## src/rtl/mmio_console_tx.sv

```systemverilog
// mmio_console_tx
//   Memory-mapped console transmitter on the processor data-memory port.
//   Stores to TXDATA push a byte into an output FIFO that a downstream
//   sink drains over valid/ready. The block also exposes STATUS, a
//   free-running cycle counter and, optionally, a dropped-push counter.
//
//   Register window (16 bytes at BASE_ADDR, word index = addr[28:29]):
//     idx0 TXDATA  write pushes data_in[24:31]; reads 0
//     idx1 STATUS  [16:23]=count [29]=overflow (W1C) [30]=full [31]=empty
//     idx2 CYCLES  free-running; a word write loads it
//     idx3 OVFCNT  dropped-push count (saturating); a word write clears it
//
//   Optional feature macro: CONSOLE_OVFCNT_EN
//     defined   -> OVFCNT counter present
//     undefined -> idx3 reads 0, writes are ignored
//
//   Ports (bit 0 is the MSB of every vector):
//     clock, reset            system clock, asynchronous active-high reset
//     addr, data_in           processor byte address and store data
//     write_enable            store strobe
//     mem_byte, mem_half_word access size (neither set = word)
//     sign_extend             sign-extend narrow reads
//     hit, data_out           window decode and read data (combinational)
//     tx_valid, tx_data       FIFO head towards the sink
//     tx_ready                sink accepts the head this cycle
module mmio_console_tx #(
    parameter logic [0:31] BASE_ADDR = 32'hFFFF0000,
    parameter int          DEPTH     = 16,
    parameter int          PTR_W     = 4
) (
    input  logic        clock,
    input  logic        reset,
    input  logic [0:31] addr,
    input  logic [0:31] data_in,
    input  logic        write_enable,
    input  logic        mem_byte,
    input  logic        mem_half_word,
    input  logic        sign_extend,
    output logic        hit,
    output logic [0:31] data_out,
    output logic        tx_valid,
    output logic [0:7]  tx_data,
    input  logic        tx_ready
);

    localparam logic [PTR_W:0]   DEPTH_C = (PTR_W + 1)'(DEPTH);
    localparam logic [PTR_W:0]   CNT_ONE = (PTR_W + 1)'(1);
    localparam logic [PTR_W-1:0] PTR_ONE = PTR_W'(1);

    logic [0:7]       mem [0:DEPTH-1];
    logic [PTR_W-1:0] wr_ptr;
    logic [PTR_W-1:0] rd_ptr;
    logic [PTR_W:0]   count;
    logic             overflow;
    logic [0:31]      cycles;
    logic [0:31]      ovfcnt_rd;

    logic [1:0]  idx;
    logic        is_word;
    logic        full;
    logic        empty;
    logic        txdata_wr;
    logic        push;
    logic        drop;
    logic        pop;
    logic        status_clr;
    logic        cycles_ld;
    logic [0:7]  count8;
    logic [0:31] status;
    logic [0:31] reg_val;

    // Byte offset within a word does not select anything.
    logic unused_addr_bits;
    assign unused_addr_bits = ^addr[30:31];

    assign hit     = (addr[0:27] == BASE_ADDR[0:27]);
    assign idx     = addr[28:29];
    assign is_word = !mem_byte && !mem_half_word;

    assign full  = (count == DEPTH_C);
    assign empty = (count == '0);

    // A push into a full FIFO is dropped even if the sink pops on the same
    // edge: "full" is the state before the edge.
    assign txdata_wr  = hit && write_enable && (idx == 2'd0);
    assign push       = txdata_wr && !full;
    assign drop       = txdata_wr && full;
    assign pop        = tx_valid && tx_ready;
    assign status_clr = hit && write_enable && (idx == 2'd1) && data_in[29];
    assign cycles_ld  = hit && write_enable && (idx == 2'd2) && is_word;

    assign tx_valid = !empty;
    assign tx_data  = empty ? 8'h00 : mem[rd_ptr];

    // FIFO storage is pure data and carries no reset; emptiness is tracked
    // by count, which gates tx_data.
    always_ff @(posedge clock) begin
        if (push) begin
            mem[wr_ptr] <= data_in[24:31];
        end
    end

    always_ff @(posedge clock or posedge reset) begin
        if (reset) begin
            wr_ptr   <= '0;
            rd_ptr   <= '0;
            count    <= '0;
            overflow <= 1'b0;
            cycles   <= '0;
        end else begin
            if (push) begin
                wr_ptr <= wr_ptr + PTR_ONE;
            end
            if (pop) begin
                rd_ptr <= rd_ptr + PTR_ONE;
            end
            case ({push, pop})
                2'b10:   count <= count + CNT_ONE;
                2'b01:   count <= count - CNT_ONE;
                default: count <= count;
            endcase
            // A new drop wins over a simultaneous clear.
            if (drop) begin
                overflow <= 1'b1;
            end else if (status_clr) begin
                overflow <= 1'b0;
            end
            if (cycles_ld) begin
                cycles <= data_in;
            end else begin
                cycles <= cycles + 32'd1;
            end
        end
    end

`ifdef CONSOLE_OVFCNT_EN
    logic [0:31] ovfcnt;
    logic        ovfcnt_clr;

    assign ovfcnt_clr = hit && write_enable && (idx == 2'd3) && is_word;

    always_ff @(posedge clock or posedge reset) begin
        if (reset) begin
            ovfcnt <= '0;
        end else if (ovfcnt_clr) begin
            ovfcnt <= '0;
        end else if (drop && (ovfcnt != 32'hFFFFFFFF)) begin
            ovfcnt <= ovfcnt + 32'd1;
        end
    end

    assign ovfcnt_rd = ovfcnt;
`else
    assign ovfcnt_rd = '0;
`endif

    assign count8 = 8'(count);
    assign status = {16'h0000, count8, 5'b00000, overflow, full, empty};

    always_comb begin
        reg_val = '0;
        case (idx)
            2'd0:    reg_val = '0;
            2'd1:    reg_val = status;
            2'd2:    reg_val = cycles;
            default: reg_val = ovfcnt_rd;
        endcase
    end

    // Narrow reads take the low-order byte/halfword of the register.
    always_comb begin
        data_out = '0;
        if (hit) begin
            if (mem_byte) begin
                data_out = {{24{sign_extend & reg_val[24]}}, reg_val[24:31]};
            end else if (mem_half_word) begin
                data_out = {{16{sign_extend & reg_val[16]}}, reg_val[16:31]};
            end else begin
                data_out = reg_val;
            end
        end
    end

endmodule
```

## config.mk

```make
export PLATFORM = ihp-sg13g2
export DESIGN_NAME = mmio_console_tx
export DESIGN_NICKNAME = d
export VERILOG_FILES = /design/src/rtl/mmio_console_tx.sv
export SDC_FILE = /design/constraint.sdc
export NUM_CORES = 1
export LEC_CHECK = 0
export BUFFER_PORTS_ARGS = -buffer_cell sg13g2_buf_1
export CORE_ASPECT_RATIO = 1.2
export CORE_MARGIN = 22
export CORE_UTILIZATION = 53
export CTS_CLUSTER_DIAMETER = 200
export DETAILED_ROUTE_END_ITERATION = 8
export PLACE_DENSITY = 0.82
export SLEW_MARGIN = 30
export SYNTH_ARGS = -nofsm -noshare
export SYNTH_HDL_FRONTEND = slang
export SYNTH_SLANG_ARGS = --single-unit
```

## constraint.sdc

```tcl
create_clock -name clock -period 1.56 [get_ports clock]
set_clock_uncertainty 0.05 [all_clocks]
set_input_delay 0.312 -clock clock [delete_from_list [all_inputs] [get_ports clock]]
set_output_delay 0.312 -clock clock [all_outputs]
set_load 0.005 [all_outputs]
```

## ihp-sg13g2_excerpts/config.mk

```make
# Excerpt of ihp-sg13g2/config.mk
# The design's config.mk overrides what is set with ?=.
export DONT_USE_CELLS += \
sg13g2_lgcp_1 \
sg13g2_sighold \
sg13g2_slgcp_1 \
sg13g2_dfrbp_2
export IO_PLACER_V ?= Metal2
export IO_PLACER_H ?= Metal3
export CORE_MARGIN ?= 17.5
export PLACE_DENSITY ?= 0.65
export MIN_ROUTING_LAYER    ?= Metal2
export MAX_ROUTING_LAYER    ?= Metal5
```

## ihp-sg13g2_excerpts/tech.lef

```lef
# Excerpt of ihp-sg13g2/lef/sg13g2_tech.lef
LAYER Metal2
  TYPE ROUTING ;
  DIRECTION VERTICAL ;
  PITCH 0.48 ;
  WIDTH 0.20 ;
END Metal2
LAYER Metal3
  TYPE ROUTING ;
  DIRECTION HORIZONTAL ;
  PITCH 0.42 ;
  WIDTH 0.20 ;
END Metal3
LAYER Metal4
  TYPE ROUTING ;
  DIRECTION VERTICAL ;
  PITCH 0.48 ;
  WIDTH 0.20 ;
END Metal4
LAYER Metal5
  TYPE ROUTING ;
  DIRECTION HORIZONTAL ;
  PITCH 0.42 ;
  WIDTH 0.20 ;
END Metal5
# Excerpt of ihp-sg13g2/lef/sg13g2_stdcell.lef
SITE CoreSite
  CLASS CORE ;
  SIZE 0.48 BY 3.78 ;
END CoreSite
```

## ihp-sg13g2_excerpts/setRC.tcl

```tcl
# Excerpt of ihp-sg13g2/setRC.tcl
# kohm/um and pF/um, for estimates until the routed wires are extracted.
set_layer_rc -layer Metal2 -resistance 2.53519E-03 -capacitance 1.69121E-04
set_layer_rc -layer Metal3 -resistance 1.54329E-03 -capacitance 1.82832E-04
set_layer_rc -layer Metal4 -resistance 6.31424E-04 -capacitance 1.66454E-04
set_layer_rc -layer Metal5 -resistance 6.84051E-04 -capacitance 8.57431E-05
set_wire_rc -signal -resistance 2.07259E-03 -capacitance 1.73072E-04
set_wire_rc -clock -resistance 2.48603E-03 -capacitance 1.44812E-04
```

## ihp-sg13g2_excerpts/cells.lib

```liberty
/* Parts of the Liberty data used for synthesis and timing (excerpt, values as in the source).
   Cells: for some kinds of gate, the type with the most total area after synthesis of the first
   run. Some cells of the worst setup path after layout of the first run are included. Some of that
   path's arcs have their delay table, in full. Everything else is left out. */
/* ihp-sg13g2/lib/sg13g2_stdcell_typ_1p20V_25C.lib */
library (sg13g2_stdcell_typ_1p20V_25C) {
  delay_model : table_lookup;
  capacitive_load_unit (1,pf);
  leakage_power_unit : "1pW";
  time_unit : "1ns";
  voltage_unit : "1V";
  nom_temperature : 25;
  nom_voltage : 1.2;
  operating_conditions (sg13g2_stdcell_typ_1p20V_25C) {
    process : 1;
    temperature : 25;
    voltage : 1.2;
  }
  lu_table_template (TIMING_DELAY_7x7ds1) {
    variable_1 : input_net_transition;
    variable_2 : total_output_net_capacitance;
  }
  cell (sg13g2_and2_1) {
    area : 9.072;
    cell_leakage_power : 137.61;
    pin (X) {
      direction : "output";
      function : "(A*B)";
      max_capacitance : 0.3;
    }
    pin (A) {
      direction : "input";
      capacitance : 0.00254256;
      rise_capacitance : 0.00254437;
      fall_capacitance : 0.00254074;
    }
    pin (B) {
      direction : "input";
      capacitance : 0.00253612;
      rise_capacitance : 0.0025895;
      fall_capacitance : 0.00248274;
    }
  }
  cell (sg13g2_buf_1) {
    area : 7.2576;
    cell_leakage_power : 110.317;
    pin (X) {
      direction : "output";
      function : "A";
      max_capacitance : 0.3;
      timing () {
        related_pin : "A";
        timing_sense : positive_unate;
        timing_type : combinational;
        cell_rise (TIMING_DELAY_7x7ds1) {
          index_1 ("0.0186, 0.0966, 0.174, 0.3294, 0.6408, 1.263, 2.5074");
          index_2 ("0.001, 0.0234, 0.039, 0.0648, 0.108, 0.18, 0.3");
          values ( \
            "0.0497009, 0.115315, 0.158891, 0.230819, 0.350969, 0.551218, 0.884669", \
            "0.0829743, 0.149228, 0.192875, 0.26469, 0.385024, 0.585176, 0.91895", \
            "0.103788, 0.170779, 0.214343, 0.286279, 0.406452, 0.606907, 0.940268", \
            "0.132908, 0.202704, 0.246186, 0.317797, 0.437829, 0.63809, 0.971759", \
            "0.172056, 0.249008, 0.292117, 0.363637, 0.483223, 0.683356, 1.01661", \
            "0.224761, 0.315172, 0.358203, 0.429152, 0.5489, 0.747993, 1.08054", \
            "0.295565, 0.406667, 0.45348, 0.525325, 0.64542, 0.845755, 1.1786" \
          );
        }
      }
    }
    pin (A) {
      direction : "input";
      capacitance : 0.00226339;
      rise_capacitance : 0.00229273;
      fall_capacitance : 0.00223405;
    }
  }
  cell (sg13g2_dfrbpq_1) {
    area : 48.9888;
    cell_leakage_power : 510.516;
    pin (Q) {
      direction : "output";
      function : "IQ";
      max_capacitance : 0.3;
    }
    pin (CLK) {
      direction : "input";
      capacitance : 0.00276968;
      rise_capacitance : 0.00296935;
      fall_capacitance : 0.00253673;
    }
    pin (D) {
      direction : "input";
      capacitance : 0.00141962;
      rise_capacitance : 0.00140953;
      fall_capacitance : 0.00142972;
    }
    pin (RESET_B) {
      direction : "input";
      capacitance : 0.00508666;
      rise_capacitance : 0.00509659;
      fall_capacitance : 0.00507838;
    }
    ff (IQ,IQN) {
      clear : "RESET_B'";
      clocked_on : "CLK";
      next_state : "D";
    }
  }
  cell (sg13g2_dfrbpq_2) {
    area : 50.8032;
    pin (Q) {
      direction : "output";
      function : "IQ";
      max_capacitance : 0.6;
      timing () {
        related_pin : "CLK";
        timing_sense : non_unate;
        timing_type : rising_edge;
        cell_rise (TIMING_DELAY_7x7ds1) {
          index_1 ("0.0186, 0.0966, 0.174, 0.3294, 0.6408, 1.263, 2.5074");
          index_2 ("0.001, 0.0468, 0.078, 0.1296, 0.216, 0.36, 0.6");
          values ( \
            "0.167479, 0.239245, 0.282804, 0.354412, 0.474129, 0.673521, 1.006", \
            "0.205028, 0.276785, 0.320311, 0.392013, 0.511729, 0.711206, 1.04357", \
            "0.230715, 0.302456, 0.345941, 0.417511, 0.537241, 0.736556, 1.0695", \
            "0.269105, 0.340814, 0.384362, 0.455974, 0.575667, 0.774967, 1.10725", \
            "0.3243, 0.396061, 0.439583, 0.511148, 0.630938, 0.830225, 1.16242", \
            "0.400433, 0.47233, 0.515871, 0.587529, 0.707205, 0.906748, 1.23883", \
            "0.502744, 0.575123, 0.618683, 0.690349, 0.810033, 1.00941, 1.34157" \
          );
        }
      }
    }
    pin (CLK) {
      direction : "input";
      capacitance : 0.00277906;
      rise_capacitance : 0.00297907;
      fall_capacitance : 0.00254571;
    }
    pin (D) {
      direction : "input";
      capacitance : 0.00142328;
      rise_capacitance : 0.00141333;
      fall_capacitance : 0.00143324;
    }
    pin (RESET_B) {
      direction : "input";
      capacitance : 0.00513072;
      rise_capacitance : 0.00514108;
      fall_capacitance : 0.00512209;
    }
    ff (IQ,IQN) {
      clear : "RESET_B'";
      clocked_on : "CLK";
      next_state : "D";
    }
  }
  cell (sg13g2_mux2_1) {
    area : 18.144;
    cell_leakage_power : 246.339;
    pin (X) {
      direction : "output";
      function : "(!S*A0)+(S*A1)";
      max_capacitance : 0.3;
    }
    pin (A0) {
      direction : "input";
      capacitance : 0.00278055;
      rise_capacitance : 0.00282301;
      fall_capacitance : 0.00273808;
    }
    pin (A1) {
      direction : "input";
      capacitance : 0.00288461;
      rise_capacitance : 0.0029269;
      fall_capacitance : 0.00284232;
    }
    pin (S) {
      direction : "input";
      capacitance : 0.00505031;
      rise_capacitance : 0.00509659;
      fall_capacitance : 0.00500403;
    }
  }
  cell (sg13g2_xnor2_1) {
    area : 14.5152;
    cell_leakage_power : 194.767;
    pin (Y) {
      direction : "output";
      function : "!(A^B)";
      max_capacitance : 0.3;
    }
    pin (A) {
      direction : "input";
      capacitance : 0.00562179;
      rise_capacitance : 0.00565498;
      fall_capacitance : 0.0055886;
    }
    pin (B) {
      direction : "input";
      capacitance : 0.00508831;
      rise_capacitance : 0.00510961;
      fall_capacitance : 0.00506701;
    }
  }
}
```

# --- Yosys cells after proc, flatten, opt, wreduce, memory -nomap -nowiden ---
# Memory sizes are Yosys's and may differ from the RTL's.
# Index checks and enable logic that the tools add are counted.
word_totals:
  ff_bits: 46
  ramBits: 128
  n_memories: 1
  output_inout_bits: 42
  wordCells: 48
mem_list:
  columns: ["memory", "words", "word_bits", "rd", "rd_clocked_by_memory_dff", "wr", "line", "text"]
  rows:
  - ["mem", 16, 8, 1, 0, 1, "50", "logic [0:7] mem [0:DEPTH-1];"]
classes:
  n_eq_ne: 6
  muxes: 11
  add_sub_neg: 5
  reduce_logical: 18
  n_bitwise: 2
ops:
  columns: ["operator", "count"]
  rows:
  - ["$mux 32", 4]
  - ["$pmux 32 s2", 1]
  - ["$add 32x1->32 const B", 1]
  - ["$eq 28x28->1 const B", 1]
  - ["$logic_and 1x1->1", 10]
  - ["$pmux 5 s2", 1]
  - ["$add 4x1->4 const B", 2]
  - ["$mux 8", 1]
  - ["$add 5x1->5 const B", 1]
  - ["$eq 5x5->1 const B", 1]
  - ["$logic_not 5->1", 1]
  - ["$sub 5x1->5 const B", 1]
  - ["$eq 2x1->1 const B", 2]
  - ["$eq 2x2->1 const B", 2]
  - ["$logic_not 1->1", 4]
  - ["$mux 1", 4]
  - ["$reduce_bool 2->1", 2]
  - ["$and 1x1->1", 2]
  - ["$logic_not 2->1", 1]

# --- Longest topological paths before layout ---
# Gate-level depths: netlist of the first run.
logic_depth:
  word_depth: 6
  ltp_mapped: 10
  ltp_nobuf: 6

# --- Least setup slack after synthesis of the first run ---
# Ideal clock, no wire load.
synth_timing:
  path_kind: "input to output"
  from: "input port addr[23] in the netlist's numbering"
  to: "output port data_out[1] in the netlist's numbering"
  t_arrival_ns: 1.225
  stages: 8
  path_slack_ns: -0.027
  cell_sequence: "nor4_2 -> nand4_1 -> buf_2 -> or4_1 -> buf_1 -> inv_2 -> buf_2 -> and2_1"
synth_via:
  elab_chain_len: 2
synth_rtl:
  columns: ["element", "line", "text"]
  rows:
  - ["start, declared", "33", "input logic [0:31] addr,"]
  - ["$eq 28x28->1", "76", "assign hit = (addr[0:27] == BASE_ADDR[0:27]);"]
  - ["net hit", "39", "output logic hit,"]
  - ["$mux 32", "173", "if (hit) begin"]
  - ["end, declared", "40", "output logic [0:31] data_out,"]
# The timed path passes the listed nets, and every way through them passes these cells.

# --- Worst setup path in the final report of the first run ---
layout_timing:
  from: "register rd_ptr[0]"
  to: "output port tx_data[1] in the netlist's numbering"
layout_via:
  elab_chain_len: 2
layout_rtl:
  columns: ["element", "line", "text"]
  rows:
  - ["start, declared", "52", "logic [PTR_W-1:0] rd_ptr;"]
  - ["start signal, assigned", "115", "rd_ptr <= rd_ptr + PTR_ONE;"]
  - ["$mem_v2 16x8", null, null]
  - ["$mux 8", "93", "assign tx_data = empty ? 8'h00 : mem[rd_ptr];"]
  - ["end, declared", "42", "output logic [0:7] tx_data,"]
# No other way between the ends.

# --- The excerpt's cells in the synthesized netlist of the first run ---
synth_cell_usage:
  columns: ["cell_type", "count", "area_um2"]
  rows:
  - ["dfrbpq_1", 174, 8524.1]
  - ["mux2_1", 161, 2921.2]
  - ["xnor2_1", 28, 406.4]
  - ["and2_1", 35, 317.5]
  - ["buf_1", 43, 312.1]
  - ["other types (31)", 324, 4377.8]
  - ["all cells", 765, 16859.1]

# --- Cell delays on the worst setup path of the routed design of the first run ---
# Loads are pin plus wire capacitance. Wire resistance can move a delay away from a plain table lookup.
layout_path_start:
  path_kind: "register to output"
  launch_clock_arrival_ns: 0.3645
layout_path_arcs:
  columns: ["cell_type", "arc", "edge_in_out", "input_wire_delay_ns", "in_slew_ns", "fanout", "load_cap_pF", "arc_delay_ns", "out_arrival_ns"]
  rows:
  - ["dfrbpq_2", "CLK to Q", "rise to rise", 0.0000, 0.0242, 2, 0.0370, 0.2263, 0.5908]
  - ["buf_16", "A to X", "rise to rise", 0.0004, 0.0853, 8, 0.0900, 0.1045, 0.6957]
  - ["buf_1", "A to X", "rise to rise", 0.0037, 0.0379, 1, 0.0140, 0.0960, 0.7954]
  - ["mux4_1", "S0 to X", "rise to fall", 0.0002, 0.0653, 1, 0.0079, 0.2435, 1.0392]
  - ["mux4_1", "A1 to X", "fall to fall", 0.0001, 0.0517, 1, 0.0056, 0.1912, 1.2304]
  - ["and2_2", "A to X", "fall to fall", 0.0000, 0.0508, 1, 0.0152, 0.1053, 1.3358]
  - ["buf_2", "A to X", "fall to fall", 0.0004, 0.0378, 1, 0.0082, 0.0797, 1.4159]
layout_capture:
  t_arrival_ns: 1.4159
  required_ns: 1.1980
  path_slack_ns: -0.2179

==> results of run 1 <==
how the worst min path moves through the flow:
stage                       endpoint        start
after global routing      cycles[13]  data_in[13]
after detailed placement    overflow     overflow
after CTS                 cycles[17]  data_in[17]
after floorplan             overflow     overflow
final                     cycles[14]  data_in[14]
after global placement     wr_ptr[1]    wr_ptr[1]
metal layers:
layer,part of all wire [%],track usage [%],up-vias
Metal1,-,-,3559
Metal2,56,26.4,3372
Metal3,39,13.6,235
Metal4,4.4,0.212,2
Metal5,0,0,-
cells in the final DEF (no fill, tap or decap), types with 19 or more instances in the layout:
cell,instances
nand3_1,22
mux4_1,40
nand4_1,19
xnor2_1,28
buf_2,60
dfrbpq_1,170
mux2_1,161
buf_8,60
inv_1,28
buf_16,25
a21oi_1,19
tiehi,128
and2_1,32
buf_1,170
synthesized netlist by cell type:
master / n / area [µm²]
nor2_1: 22 / 160
nor3_1: 17 / 154
or3_1: 3 / 38.1
nor4_2: 4 / 87.1
a221oi_1: 4 / 58.1
a21oi_1: 28 / 254
nor2b_1: 11 / 99.8
buf_4: 10 / 145
inv_2: 1 / 7.26
a22oi_1: 8 / 86.8
mux4_1: 40 / 1520
mux2_1: 161 / 2920
a21o_1: 2 / 25.4
nand4_1: 19 / 207
xor2_1: 12 / 174
nand2_2: 1 / 10.9
nor2_2: 1 / 10.9
nand2_1: 17 / 123
nand3_1: 22 / 200
and3_1: 3 / 38.1
or2_1: 3 / 27.2
nor4_1: 4 / 43.5
buf_1: 43 / 312
o21ai_1: 17 / 154
xnor2_1: 28 / 406
nor3_2: 1 / 16.3
and2_1: 35 / 318
or4_1: 3 / 43.5
nand2b_1: 5 / 45.4
nand3b_1: 2 / 25.4
buf_2: 34 / 308
buf_8: 2 / 47.2
and4_1: 12 / 174
tiehi: 1 / 7.26
inv_1: 15 / 81.6
dfrbpq_1: 174 / 8520
flip-flops by register name (all words and copies together) (netlist names):
register,flops
cycles,32
rd_ptr,4
wr_ptr,4
mem,128
overflow,1
count,5
worst max-delay path: cells and delay by family (launching register included):
kind	cells	cell delay (ps)
buffers and inverters	3	280
multiplexers	2	430
AND/OR/NAND/NOR	1	110
flip-flops	1	230
power groups by stage:
stage	combinational (mW)	clock [mW]	sequential, mW
2_1_floorplan	1.68	0	6.26
3_3_place_gp	2.03	0	6.35
3_5_place_dp	2.05	0	6.35
4_1_cts	2.36	4.55	6.31
5_1_grt	2.59	4.76	6.32
6_report	2.49	4.54	6.31
per-stage QoR:
| step | setup TNS [ps] | setup slack, ps | total power [mW] | cell area (µm²) |
|---|---|---|---|---|
| 2_1_floorplan | 0 | 4.05 | 7.94 | 17800 |
| 3_3_place_gp | -25970 | -187 | 8.38 | 19300 |
| 3_5_place_dp | -31500 | -229 | 8.40 | 19300 |
| 4_1_cts | -11030 | -216 | 13.2 | 21500 |
| 5_1_grt | -7680 | -259 | 13.7 | 21700 |
| 6_report | -4090 | -218 | 13.3 | 21700 |
timing repair:
| item | in CTS | in global routing |
|---|---|---|
| pin swaps | 23 | 10 |
| setup buffers | 15 | 24 |
| endpoints found under the setup margin | 42 | 179 |
| gates resized for setup | 95 | 17 |
cell type report:
type | instances | area [µm²]
Clock buffer | 49 | 1500
Tie cell | 128 | 929
Timing Repair Buffer | 282 | 3060
Fill cell | 1309 | 9630
Clock inverter | 14 | 76.2
Inverter | 16 | 105
Multi-Input combinational cell | 485 | 7540
Sequential cell | 174 | 8530
logic make-up after synthesis:
group | synth area share (%)
AO/OA/AOI/OAI | 3.43
flip-flops | 50.6
other | 0.0430
multiplexers | 26.4
XOR/XNOR | 3.44
buffers and inverters | 5.35
AND/OR/NAND/NOR | 10.8
==> metrics.md, run 1 <==
| Metric | Value |
|---|---|
| Minimum clock period after layout | `1780 ps` |
| Clock power frac | `34.0%` |
| Critical path cell sequence | `buf_16 -> buf_1 -> mux4_1 -> mux4_1 -> and2_2 -> buf_2` |
| Die area | `49500 µm²` |
| Static leakage | `782 nW` |
| Internal power | `11.0 mW` |
| Max-cap violation count | `0` |
| Die Span Y | `239 µm` |
| Largest vdd supply drop | `7.87 mV` |
| Least-Margin Pin Slew | `338 ps` |
| Count of different cell masters after synthesis | `36` |
| Placed insts | `1052` |
| Port Buffers | `110` |
| Count of final setup violators | `41` |
| Switching power | `2.38 mW` |
| Synth warn | `1` |
| P per Cell Area | `613 nW/µm²` |
| Metal3 routed WL | `14600 µm` |
| Critical path arrival | `1420 ps` |
| WL per Instance | `32.4 µm` |
| Unrepaired setup endpoints after global routing | `yes` |
| Crit path max-delay cell type | `mux4_1` |
| CP Capture Point | `tx_data[1]` |
| Drt drc | `0` |
| CTS tree | `done` |
| Area Overhead vs Synth | `29.0%` |
| CTS Buf Count | `49` |
| Worst setup path class | `reg -> out` |
| Hold WS | `77.4 ps` |
| Initial Util | `53.7%` |
| Status | `finished with violations` |
| GRT Total Usage | `9.73%` |
| Diodes inserted | `0` |
| Row cnt | `51` |
| Vias in the first global route | `7179` |
| Max-slew headroom | `86.5%` |
| Avg Cell Area, Syn | `22.0 µm²` |
| Post-Syn Instances | `765` |
| Gr ovfl total | `0` |
| Fin cells | `1148` |
| Drt pass-1 iters | `5` |
| CP Launch Type | `register` |
| Worst reg2reg path startpoint | `count[1]` |
| CTS clk-pin slew, worst paths | `30 ps` |
| Critical Path Most Common Cell | `mux4_1` |
| I/O Pins | `113` |
| Final nets | `1207` |
| Final worst path period share | `114%` |
| Reg2reg end | `count[4]` |
| Worst Hold Class | `in -> reg` |
| Setup ws final | `-218 ps` |
| Worst Hold Depth | `2` |
| Root buffer cell | `buf_8` |
| Metal2 WL | `21000 µm` |
| Synthesized flop and latch total | `174` |
| CTS Buffer Depth | `3` |
| Pin count of the biggest net entering global routing | `17` |
| Comb pwr share | `18.7%` |
| Slew Viols, Final | `0` |
| Critical path required time | `1200 ps` |
| Mapped Area | `16900 µm²` |
| Post-CTS Hold Buffers | `0` |
| Via count | `7168` |
| Routability cong. | `0.556` |
| R2R setup slack | `-120 ps` |
| Hpwl dp | `25500 µm` |
| Fmax | `562 MHz` |
| CP startpoint | `rd_ptr[0]` |
| Util after Layout | `69.3%` |
| Seq/Total Area, Yosys | `50.6%` |
| First-pass GRT wire length | `54100 µm` |
| Hold Violations, Final | `0` |
| Proportion of layout cells with a drive suffix above 1 | `17.3%` |
| Via density | `6.24` |
| Peak fanout along the critical path | `8` |
| H-tree levels | `5` |
| Metal4 WL | `1630 µm` |
| Routed wire length | `37200 µm` |
| Switching fraction of total power | `17.9%` |
| Clock sink count | `174` |
| CP peak stage delay | `240 ps` |
| Core area | `31400 µm²` |
| Well Taps | `0` |
| Die width | `207 µm` |
| Failing checks | `fanout limit, setup timing` |
| Worst reg2reg path depth | `16` |
| Nature of the critical path endpoint | `output port` |
| Drt initial violations | `456` |
| Initial antenna violation count | `0` |
| Pins over their fanout limit | `1` |
| Register share of total power | `47.3%` |
| Clk Latency, worst-skew pair | `380 ps` |
| Post-route ant nets | `0` |
No activity file was read; power rests on OpenSTA's default activity.
==> inputs of run 2 (changes only) <==
--- a/config.mk
+++ b/config.mk
@@ -6,12 +6,14 @@
 export NUM_CORES = 1
 export LEC_CHECK = 0
 export BUFFER_PORTS_ARGS = -buffer_cell sg13g2_buf_1
+export CELL_PAD_IN_SITES_DETAIL_PLACEMENT = 1
+export CELL_PAD_IN_SITES_GLOBAL_PLACEMENT = 1
 export CORE_ASPECT_RATIO = 1.2
 export CORE_MARGIN = 22
-export CORE_UTILIZATION = 53
+export CORE_UTILIZATION = 45
 export CTS_CLUSTER_DIAMETER = 200
 export DETAILED_ROUTE_END_ITERATION = 8
-export PLACE_DENSITY = 0.82
+export PLACE_DENSITY = 0.83
 export SLEW_MARGIN = 30
 export SYNTH_ARGS = -nofsm -noshare
 export SYNTH_HDL_FRONTEND = slang
==> run 2 against run 1 <==
The run still ends with fanout limit, setup timing unresolved. Total power shrank 0.90%. Sequential share of layout area grew 0.26 points. Register-to-register slack gained 220 ps. Critical endpoint is now tx_data[2]. Largest cell class unchanged.
==> metrics.md, run 2 (same netlist as run 1, synthesis figures left out) <==
| Metric | Value |
|---|---|
| Status | `finished with violations (unchanged)` |
| Failing checks | `fanout limit, setup timing (unchanged)` |
| Die area | `56500 µm² (was 49500 µm²)` |
| Count of final setup violators | `41 (unchanged)` |
| Setup ws final | `-213 ps (was -218 ps)` |
| CTS Buffer Depth | `3 (unchanged)` |
| Util after Layout | `59.0% (was 69.3%)` |
| Initial Util | `46.0% (was 53.7%)` |
| Proportion of layout cells with a drive suffix above 1 | `18.3% (was 17.3%)` |
| Post-route ant nets | `0 (unchanged)` |
| Commonest non-fill, non-tap cells in the layout | `dfrbpq_1 (167), mux2_1 (161), buf_1 (144) (was dfrbpq_1 (170), buf_1 (170), mux2_1 (161))` |
| Uppermost layer routed | `Metal4` |
| Largest Register | `mem (unchanged)` |
| GRT Total Usage | `8.97% (was 9.73%)` |
| Nature of the critical path endpoint | `output port (unchanged)` |
| Max-slew headroom | `86.3% (was 86.5%)` |
| Routability cong. | `0.540 (was 0.556)` |
| CTS Buf Count | `49 (unchanged)` |
| Metal4 WL | `979 µm (was 1630 µm)` |
| Routed wire length | `37700 µm (was 37200 µm)` |
| Static leakage | `986 nW (was 782 nW)` |
| Vias in the first global route | `7505 (was 7179)` |
| CTS clk-pin slew, worst paths | `30 ps (about the same)` |
| Drt pass-1 iters | `5 (unchanged)` |
| Via count | `6810 (was 7168)` |
| Largest vdd supply drop | `10.4 mV (was 7.87 mV)` |
| Final worst path period share | `114% (about the same)` |
| Core area | `36600 µm² (was 31400 µm²)` |
| Area Overhead vs Synth | `28.2% (was 29.0%)` |
| Unrepaired setup endpoints after global routing | `yes (unchanged)` |
| Slew Viols, Final | `0 (unchanged)` |
| Clock sink count | `174 (unchanged)` |
| Least-Margin Pin Slew | `344 ps (was 338 ps)` |
| Root buffer cell | `buf_8 (unchanged)` |
| Critical path arrival | `1410 ps (was 1420 ps)` |
| Final nets | `1186 (was 1207)` |
| Initial antenna violation count | `0 (unchanged)` |
| Max-cap violation count | `0 (unchanged)` |
| Minimum clock period after layout | `1770 ps (was 1780 ps)` |
| Metal3 routed WL | `14900 µm (was 14600 µm)` |
| Clk Latency, worst-skew pair | `380 ps (about the same)` |
| Pins over their fanout limit | `1 (unchanged)` |
| Worst Hold Class | `in -> reg (unchanged)` |
| Metal2 WL | `21800 µm (was 21000 µm)` |
| Peak fanout along the critical path | `8 (unchanged)` |
| Row cnt | `55 (was 51)` |
| First-pass GRT wire length | `57200 µm (was 54100 µm)` |
| Worst Hold Depth | `2 (unchanged)` |
| Die width | `221 µm (was 207 µm)` |
| CP Launch Type | `register (unchanged)` |
| Drt initial violations | `331 (was 456)` |
| DP Worst Slack | `-230 ps (was -229 ps)` |
| Diodes inserted | `0 (unchanged)` |
| Port Buffers | `110 (unchanged)` |
| P per Cell Area | `611 nW/µm² (was 613 nW/µm²)` |
| Hold Violations, Final | `0 (unchanged)` |
| Critical path required time | `1200 ps (about the same)` |
| Worst setup path class | `reg -> out (unchanged)` |
| Fmax | `564 MHz (was 562 MHz)` |
| Gr ovfl total | `0 (unchanged)` |
| I/O Pins | `113 (unchanged)` |
| Hpwl dp | `27500 µm (was 25500 µm)` |
| Die Span Y | `256 µm (was 239 µm)` |
| CTS tree | `done (unchanged)` |
| Pin count of the biggest net entering global routing | `17 (unchanged)` |
| Via density | `6.04 (was 6.24)` |
| Worst reg2reg path depth | `10 (was 16)` |
| WL per Instance | `33.5 µm (was 32.4 µm)` |
| H-tree levels | `5 (unchanged)` |
| Drt drc | `0 (unchanged)` |
| Well Taps | `0 (unchanged)` |
| Number of flip-flops in the largest register | `128 (unchanged)` |
| Biggest regs | `mem (128), cycles (32), count (5) (unchanged)` |
| Commonest non-fill, non-tap cell in the layout | `dfrbpq_1` |
[run 2: cell count changes in the layout (fill, tap and decap cells not counted), sizes merged]
| cell | change |
|---|---|
| buf | -21 |
[run 2: worst max-delay path, stage by stage, from the launching register on]
cell      delay, ps
dfrbpq_2        200
buf_16           90
buf_8            80
mux4_1          260
mux4_1          220
and2_1          100
buf_2            80
[run 2: metal layers]
layer | vias to the layer above | global-route usage (%)
Metal3 | 112 | 12.6
Metal2 | 3194 | 24.2
Metal4 | 0 | 0.407
Metal5 | - | 0
Metal1 | 3504 | -
[run 2: layout make-up]
class                           instances  area, µm²
Clock buffer                           49       1500
Clock inverter                         14       76.2
Inverter                               16        105
Fill cell                            2193      15000
Sequential cell                       174       8540
Timing Repair Buffer                  261       2930
Tie cell                              128        929
Multi-Input combinational cell        485       7540
[run 2: path summary, 6_finish.rpt]
check	start	slack, ps	end
worst min register to register	mem[11][0]	270	mem[11][0]
max in group asynchronous	reset	720	rd_ptr[2]
worst max-delay path	rd_ptr[0]	-210	tx_data[2]
worst min-delay path	data_in[20]	80	cycles[20]
min in group asynchronous	reset	230	cycles[3]
worst max register to register	count[2]	100	mem[3][3]
[run 2: metrics by stage]
step | area [µm²] | setup TNS, ps | total power [mW] | hold WS (ps) | cells
after detailed placement | 19300 | -30600 | 8.40 | 259 | 1049
after global placement | 19300 | -27350 | 8.35 | 253 | 1048
after floorplan | 17800 | 0 | 7.94 | 237 | 892
after global routing | 21600 | -7580 | 13.5 | 46.4 | 1127
after CTS | 21500 | -14150 | 13.2 | 56.7 | 1131
final | 21600 | -3730 | 13.2 | 77.8 | 1127
[run 2: repair_timing]
action / 4_1_cts / 5_1_grt
endpoints found under the setup margin: 42 / 202
gates resized for setup: 95 / 24
hold buffers: 0 / 0
setup buffers: 19 / 2
pin swaps: 31 / 10
[run 2: report_power, final]
part	total, mW	switching [mW]	internal [mW]
combinational	2.36	0.813	1.54
clock	4.58	1.51	3.07
sequential	6.28	0.0764	6.20
